<file path="src/rtl/mem_access_stage_pkg.sv">
// Shared types and widths for the memory-access pipeline stage.
package mem_access_stage_pkg;

    localparam int REG_ADDR_W         = 4;
    localparam int DATA_W             = 16;
    localparam int CTR_W              = 8;
    localparam int TIMEOUT_CYCLES_DEF = 15;

    typedef enum logic [1:0] {
        IDLE = 2'd0,
        WAIT = 2'd1,
        RESP = 2'd2
    } state_t;

    // Instruction fields held for the duration of an outstanding access
    typedef struct packed {
        logic                  we;
        logic                  wb_sel;
        logic                  wr_en;
        logic [REG_ADDR_W-1:0] rd;
        logic [DATA_W-1:0]     result;
        logic [DATA_W-1:0]     wdata;
    } mem_req_t;

endpackage

</file>
<file path="src/rtl/mem_access_stage_timeout_ctr.sv">
// Wait-cycle counter; expired asserts once the count reaches LIMIT.
module mem_timeout_ctr
    import mem_access_stage_pkg::*;
#(
    parameter int LIMIT = TIMEOUT_CYCLES_DEF
) (
    input  logic clk,
    input  logic reset,
    input  logic clear,
    input  logic enable,
    output logic expired
);

    localparam logic [CTR_W-1:0] LIMIT_C = CTR_W'(LIMIT);

    logic [CTR_W-1:0] cnt;

    always_ff @(posedge clk or posedge reset) begin
        if (reset)
            cnt <= '0;
        else if (clear)
            cnt <= '0;
        else if (enable && !expired)
            cnt <= cnt + 1'b1;
    end

    assign expired = (cnt == LIMIT_C);

endmodule

</file>
<file path="src/rtl/mem_access_stage.sv">
// MEM stage: pass-through for ALU ops, req/ack access to data memory for
// loads/stores with upstream stall and a sticky timeout flag.
module mem_access_stage
    import mem_access_stage_pkg::*;
#(
    parameter int ADDR_W         = 16,
    parameter int TIMEOUT_CYCLES = TIMEOUT_CYCLES_DEF
) (
    input  logic                  clk,
    input  logic                  reset,
    input  logic                  valid_in,
    input  logic                  mem_read_in,
    input  logic                  mem_write_in,
    input  logic                  wb_sel_in,
    input  logic                  wr_en_in,
    input  logic [REG_ADDR_W-1:0] rd_in,
    input  logic [DATA_W-1:0]     result_in,
    input  logic [DATA_W-1:0]     store_data_in,
    output logic                  dmem_req,
    output logic                  dmem_we,
    output logic [ADDR_W-1:0]     dmem_addr,
    output logic [DATA_W-1:0]     dmem_wdata,
    input  logic                  dmem_ack,
    input  logic [DATA_W-1:0]     dmem_rdata,
    output logic                  wb_sel_out,
    output logic                  wr_en_out,
    output logic [REG_ADDR_W-1:0] rd_out,
    output logic [DATA_W-1:0]     mem_out,
    output logic [DATA_W-1:0]     result_out,
    output logic                  stall,
    output logic                  timeout_err
);

    state_t            state, next_state;
    mem_req_t          lat;
    logic [DATA_W-1:0] mem_q;
    logic              start;
    logic              expired;

    assign start = valid_in & (mem_read_in | mem_write_in);

    mem_timeout_ctr #(.LIMIT(TIMEOUT_CYCLES)) u_ctr (
        .clk     (clk),
        .reset   (reset),
        .clear   ((state != WAIT) | dmem_ack),
        .enable  (state == WAIT),
        .expired (expired)
    );

    always_ff @(posedge clk or posedge reset) begin
        if (reset)
            state <= IDLE;
        else
            state <= next_state;
    end

    always_comb begin
        next_state = state;
        case (state)
            IDLE:    if (start) next_state = WAIT;
            WAIT:    if (dmem_ack || expired) next_state = RESP;
            RESP:    next_state = IDLE;
            default: next_state = IDLE;
        endcase
    end

    always_ff @(posedge clk or posedge reset) begin
        if (reset) begin
            lat         <= '0;
            mem_q       <= '0;
            timeout_err <= 1'b0;
        end else begin
            if (state == IDLE && start) begin
                lat.we     <= mem_write_in & ~mem_read_in;
                lat.wb_sel <= wb_sel_in;
                lat.wr_en  <= wr_en_in;
                lat.rd     <= rd_in;
                lat.result <= result_in;
                lat.wdata  <= store_data_in;
            end
            // Ack wins over an expiry landing in the same cycle
            if (state == WAIT) begin
                if (dmem_ack) begin
                    mem_q <= lat.we ? '0 : dmem_rdata;
                end else if (expired) begin
                    mem_q       <= '0;
                    timeout_err <= 1'b1;
                end
            end
        end
    end

    assign dmem_we    = lat.we;
    assign dmem_addr  = lat.result[ADDR_W-1:0];
    assign dmem_wdata = lat.wdata;

    always_comb begin
        dmem_req   = 1'b0;
        stall      = 1'b0;
        wr_en_out  = 1'b0;
        wb_sel_out = lat.wb_sel;
        rd_out     = lat.rd;
        result_out = lat.result;
        mem_out    = mem_q;
        case (state)
            IDLE: begin
                wb_sel_out = wb_sel_in;
                rd_out     = rd_in;
                result_out = result_in;
                mem_out    = '0;
                stall      = start;
                wr_en_out  = wr_en_in & valid_in & ~start;
            end
            WAIT: begin
                dmem_req = ~expired;
                stall    = 1'b1;
            end
            RESP:    wr_en_out = lat.wr_en;
            default: ;
        endcase
        // Reset must silence the pipeline controls even before state settles
        if (reset) begin
            dmem_req  = 1'b0;
            stall     = 1'b0;
            wr_en_out = 1'b0;
        end
    end

endmodule

</file>
<file path="config.mk">
export PLATFORM = ihp-sg13g2
export DESIGN_NAME = mem_access_stage
export DESIGN_NICKNAME = d
export VERILOG_FILES = /design/src/rtl/mem_access_stage_pkg.sv /design/src/rtl/mem_access_stage_timeout_ctr.sv /design/src/rtl/mem_access_stage.sv
export SDC_FILE = /design/constraint.sdc
export NUM_CORES = 1
export LEC_CHECK = 0
export CORE_ASPECT_RATIO = 1.4
export CORE_UTILIZATION = 29
export DETAILED_ROUTE_END_ITERATION = 12
export DONT_BUFFER_PORTS = 1
export GPL_TIMING_DRIVEN = 0
export SETUP_SLACK_MARGIN = 0.4
export SYNTH_ARGS = -nofsm -noshare
export SYNTH_HDL_FRONTEND = slang
export SYNTH_SLANG_ARGS = --single-unit
</file>
<file path="constraint.sdc">
create_clock -name clk -period 2.5 [get_ports clk]
set_input_delay 0.75 -clock clk [delete_from_list [all_inputs] [get_ports clk]]
set_output_delay 0.75 -clock clk [all_outputs]
set_load 0.05 [all_outputs]
</file>
==> results of run 1 <==
worst paths after layout:
| path | endpoint | slack [ps] | cells past startpoint |
|---|---|---|---|
| min in group asynchronous | dmem_wdata[9]$_DFFE_PP0P_ | 780 | 2 |
| worst min register to register | u_ctr.cnt[7]$_DFFE_PP0P_ | 310 | 2 |
| max in group asynchronous | dmem_wdata[10]$_DFFE_PP0P_ | 1140 | 4 |
| worst min-delay path | u_ctr.cnt[7]$_DFFE_PP0P_ | 310 | 2 |
| worst max-delay path | stall | 410 | 6 |
| worst max register to register | mem_q[2]$_DFFE_PP0P_ | 1080 | 7 |
flip-flops by register name (all words and copies together), names as in the netlist:
name,cells
dmem_addr,16
dmem_wdata,16
mem_q,16
u_ctr.cnt,8
lat,6
state,2
dmem_we,1
timeout_err,1
timing repair:
| action | CTS | global route |
|---|---|---|
| setup buffers | 4 | 3 |
| endpoints found under the setup margin | 36 | 22 |
| resized for setup | 37 | 12 |
| pin swaps | 4 | 4 |
| endpoints found under the hold margin | 0 | 0 |
routing by layer:
| layer | part of all wire | global-route usage |
|---|---|---|
| Metal5 | 0 | 0 |
| Metal4 | 0.0025 | 0 |
| Metal3 | 0.47 | 0.0914 |
| Metal2 | 0.53 | 0.135 |
area by class of cell:
class | count | area (sq um)
buffer | 49 | 452
clock buffer | 17 | 749
clock inverter | 14 | 76.2
fill | 1255 | 12900
inverter | 21 | 116
multi-input combinational | 170 | 2370
sequential | 66 | 3240
timing repair buffer | 32 | 314
power groups by stage:
stage	registers (uW)	logic (uW)	clock network, uW
detailed placement	1990	1450	0
global route	2010	1610	1440
CTS	1980	1530	1400
floorplan	1950	1260	0
global placement	1980	1410	0
finish	1980	1520	1370
through the flow:
step	cells	power [uW]	TNS, ps
2_1_floorplan	306	3210	0
3_3_place_gp	306	3390	0
3_5_place_dp	331	3440	-3.17
4_1_cts	366	4900	0
5_1_grt	369	5050	0
6_report	369	4870	0
critical path: stages:
cell	delay, ps
or2_1	70
nand3_1	80
buf_4	90
buf_8	70
buf_16	70
a21oi_2	210
cells by family after synthesis:
| logic type | synth area share |
|---|---|
| muxes | 0.225 |
| DFF | 0.535 |
| and+or+nand+nor | 0.0988 |
| xor gates and xnor gates | 0.00240 |
| buffers and inverters | 0.0877 |
| AOI/OAI and AO/OA | 0.0505 |
cell usage in the layout, fill, tap and decap left out, types with 2 or more instances in the layout:
master	Yosys	final
nor2_2	0	15
inv_1	21	34
nand3_1	3	3
mux2_2	0	11
buf_2	4	4
and2_1	2	2
a21oi_1	9	7
dfrbpq_1	66	65
or2_1	3	3
nand3b_1	17	17
or3_1	4	4
nor2_1	18	3
mux2_1	75	64
nand2_1	5	5
buf_1	39	64
nor2b_1	3	3
buf_16	0	17
a21oi_2	0	2
o21ai_1	22	22
buf_4	5	7
buf_8	1	6
==> flow_summary_export.csv, run 1 <==
group,metric,value,unit
power,swShare,0.315,
timing,timing.hold.ws,312,ps
logic_synthesis,synth_top_area_frac,0.535,
logic_synthesis,ys_ff_latch,66,
place,post-place-ws,-3.17,ps
setup_path,crit_path_start,"mem_write_in",
grt,grt_pass1_vias,2449,
timing,setup_violations,0,
timing,worst_pin_slew,463,ps
clock_tree,cts_buffers,17,
place,dp_hpwl,10500,microns
detailed_routing,vias,2254,
run,drv_cap,0,
timing,relSlewSlack,0.815,
grt,grt_max_degree,17,
clock_tree,cts_tree,"done",
detailed_routing,drc,0,
finish,nNetsFinal,417,
timing,rsz0062_at_grt,"yes",
finish,post-route-util,0.362,
timing,finalHoldViolations,0,
power,clkPwrFrac,0.281,
timing,fmax,0.478,GHz
timing,finalClockSkew,6.96,ps
power,p_comb_frac,0.312,
place,place.gp.congestion,0.565,
place,dpl-instance-area,6230,sq um
place,portBuffers,0,
die,start_util,0.299,
outcome,violations,"fanout limit",
logic_synthesis,yosys-top-cells-area,"dfrbpq_1, mux2_1, buf_1, nand3b_1, o21ai_1",
finish,final_cell_area,7310,sq um
finish,areaGrowthSynthToFinish,21.1,%
grt,grt.overflow.total,0,
outcome,status,"complete, but fails checks",
grt,antenna_found_initial,0,
die,rows,44,
setup_path,r2r_start,"state[0]$_DFFE_PP0P_",
logic_synthesis,yosysUniqueCellTypes,25,
die,core,20200,sq um
worst_hold_path,min_from,"u_ctr.cnt[7]$_DFFE_PP0P_",
die,die_h,206,microns
grt,grt_use_total,0.0555,
detailed_routing,ant_nets,0,
logic_synthesis,yosysMostFrequentCell,"mux2_1",
setup_path,crit_arrival,1340,ps
clock_tree,ctsRootBufferMaster,"buf_8",
worst_hold_path,hold_path.class,"reg2reg",
die,taps,0,
detailed_routing,wl_metal2,6900,microns
clock_tree,clock-sinks,66,
clock_tree,cts-hold-fix-buffers,0,
clock_tree,h-tree-depth,4,
die,die_w,157,microns
logic_synthesis,synth_cells,306,
finish,drive_gt1_frac,0.179,
detailed_routing,firstDrtPassIters,4,
logic_synthesis,yosys_most_used_dff,"dfrbpq_1",
power,switchingPower,1530,uW
power,leakagePower,0.861,uW
die,num_io_pins,134,
logic_synthesis,synth_largest_area_cell,"dfrbpq_1",
clock_tree,worstSkewPairLatency,290,ps
timing,final-max-slew-violation-count,0,
finish,antennaDiodeCount,0,
setup_path,path_max_fanout,2,
grt,grt_pass1_wl,19200,microns
setup_path,crit_type,"in2out",
timing,drv_fanout,1,
detailed_routing,wl_per_cell,35.5,microns
detailed_routing,via_per_inst,6.11,
clock_tree,cts_buffer_depth,2,
logic_synthesis,syn-num-nets,366,
power,internal-power,3330,uW
setup_path,crit_path_end_kind,"primary output",
timing,fin_crit_sh,0.837,
logic_synthesis,synthTopCellsByCount,"mux2_1, dfrbpq_1, buf_1",
timing,min_period,2090,ps
die,die_area,32300,sq um
power,peakVddDrop,32900,uV
logic_synthesis,ys.warnings.count,1,
logic_synthesis,synth_area,6040,sq um
detailed_routing,dr_wl_metal4,33,microns
setup_path,required,1750,ps
clock_tree,clk_transition_reported_paths,30,ps
detailed_routing,wl_metal3,6180,microns
timing,layout_setup_ws,406,ps
setup_path,startpoint_type,"input pin",
detailed_routing,drt_wl_total,13100,microns
power,pwr-share-seq,0.406,
logic_synthesis,synth_seq_area_share,0.535,
logic_synthesis,avgSynthCellArea,19.7,sq um
power,cellPowerDensity,666,nW/um^2
detailed_routing,drtIter0Drc,69,
Power figures use the tool's default switching activity.
==> run 2: changes to the inputs <==
Clock period 2.5 ns to 2 ns, I/O delays scaled along.
==> flow_summary_export.csv, run 2 (synthesized netlist as in run 1, its figures left out) <==
group,metric,value,unit
outcome,status,"complete, but fails checks",
outcome,violations,"fanout limit",
clock_tree,worstSkewPairLatency,290,ps
power,cellPowerDensity,804,nW/um^2
timing,fin_crit_sh,0.913,
setup_path,path_max_fanout,2,
detailed_routing,drtIter0Drc,59,
run,drv_cap,0,
power,peakVddDrop,12700,uV
setup_path,required,1400,ps
finish,layout_commonest_cell,"buf_1",
die,die_area,32300,sq um
detailed_routing,firstDrtPassIters,4,
clock_tree,ctsRootBufferMaster,"buf_8",
setup_path,critical-path-max-stage-delay,200,ps
detailed_routing,drt_wl_total,13400,microns
finish,antennaDiodeCount,0,
clock_tree,cts_buffer_depth,2,
clock_tree,clk_transition_reported_paths,30,ps
die,core,20200,sq um
timing,drv_fanout,1,
detailed_routing,wl_metal3,6140,microns
timing,final-max-slew-violation-count,0,
die,taps,0,
power,leakagePower,0.835,uW
grt,grt_pass1_wl,19800,microns
grt,grt_max_degree,17,
timing,fmax,0.547,GHz
setup_path,startpoint_type,"input pin",
finish,fill_cells,1242,
place,portBuffers,0,
place,place.gp.congestion,0.562,
detailed_routing,dr_wl_metal4,8,microns
detailed_routing,wl_metal2,7280,microns
worst_hold_path,hold_path.class,"reg2reg",
timing,finalHoldViolations,0,
setup_path,crit_chain,"or2_1 -> nand3_1 -> buf_2 -> buf_8 -> buf_16 -> a21oi_2",
die,num_io_pins,134,
finish,nNetsFinal,434,
setup_path,crit_type,"in2out",
grt,antenna_found_initial,0,
grt,grt.overflow.total,0,
power,p_total,6360,uW
timing,layout_setup_ws,173,ps
timing,worst_pin_slew,369,ps
detailed_routing,drc,0,
timing,setup_violations,0,
clock_tree,h-tree-depth,4,
die,die_w,157,microns
clock_tree,cts-hold-fix-buffers,0,
place,dp_hpwl,10600,microns
setup_path,path_delay_family,"buffers and inverters",
detailed_routing,ant_nets,0,
timing,relSlewSlack,0.853,
die,rows,44,
clock_tree,clock-sinks,66,
grt,grt_use_total,0.0571,
setup_path,crit_arrival,1230,ps
detailed_routing,wl_per_cell,34.8,microns
place,post-place-ws,-156,ps
clock_tree,cts_buffers,17,
clock_tree,cts_tree,"done",
finish,drive_gt1_frac,0.254,
timing,min_period,1830,ps
die,start_util,0.299,
finish,areaGrowthSynthToFinish,30.9,%
timing,finalClockSkew,7.51,ps
detailed_routing,vias,2281,
grt,grt_pass1_vias,2549,
finish,mostFrequentLayoutCells,"buf_1, dfrbpq_1, mux2_1",
detailed_routing,via_per_inst,5.91,
timing,rsz0062_at_grt,"yes",
setup_path,cp_slowest_cell,"a21oi_2",
setup_path,path_buf_inv,3,
setup_path,crit_path_end_kind,"primary output",
die,die_h,206,microns
==> run 2: changes by cell type in the layout (fill, tap and decap cells not counted), sizes merged <==
cell  change
buf      +17
==> run 2: worst paths after layout <==
check	cells after the start	slack [ps]	from	to
setup / recovery	6	170	mem_write_in	stall
hold / removal	1	310	dmem_wdata[4]$_DFFE_PP0P_	dmem_wdata[4]$_DFFE_PP0P_
setup reg to reg	8	610	state[0]$_DFFE_PP0P_	mem_q[15]$_DFFE_PP0P_
hold reg to reg	1	310	dmem_wdata[4]$_DFFE_PP0P_	dmem_wdata[4]$_DFFE_PP0P_
max in group asynchronous	4	770	reset	mem_q[15]$_DFFE_PP0P_
min in group asynchronous	2	640	reset	dmem_wdata[7]$_DFFE_PP0P_
==> run 2: area by class of cell <==
cell class,count,area (sq um),share of cell area
Sequential cell,66,3240,0.410
Multi-Input combinational cell,170,2400,0.304
Timing Repair Buffer,49,786,0.0994
Clock buffer,17,749,0.0948
Buffer,49,533,0.0675
Inverter,21,116,0.0147
Clock inverter,14,76.2,0.00964
==> run 2: power breakdown <==
group	internal [uW]	switching [uW]
clock	1220	492
sequential	2330	140
combinational	856	1320
total	4400	1950
==> run 2: stage by stage <==
stage,util,setup TNS (ps),area (sq um),hold WS [ps],instances
6_report,0.391,0,7910,314,386
3_5_place_dp,0.310,-1570,6250,305,331
3_3_place_gp,0.301,0,6070,296,306
2_1_floorplan,-,0,6070,278,306
4_1_cts,0.384,0,7750,313,381
5_1_grt,0.391,0,7910,325,386
==> run 2: routing by layer <==
metal	GRT usage	vias to the layer above	part of all wire
Metal1	-	1214	-
Metal2	0.142	1063	0.54
Metal3	0.0916	4	0.46
Metal4	0	0	0.00060
Metal5	0	-	0
==> run 2: repair_timing <==
| action | in CTS | in global routing |
|---|---|---|
| pin swaps | 10 | 10 |
| setup endpoints to repair | 40 | 42 |
| resized for setup | 86 | 13 |
| setup buffers | 19 | 5 |
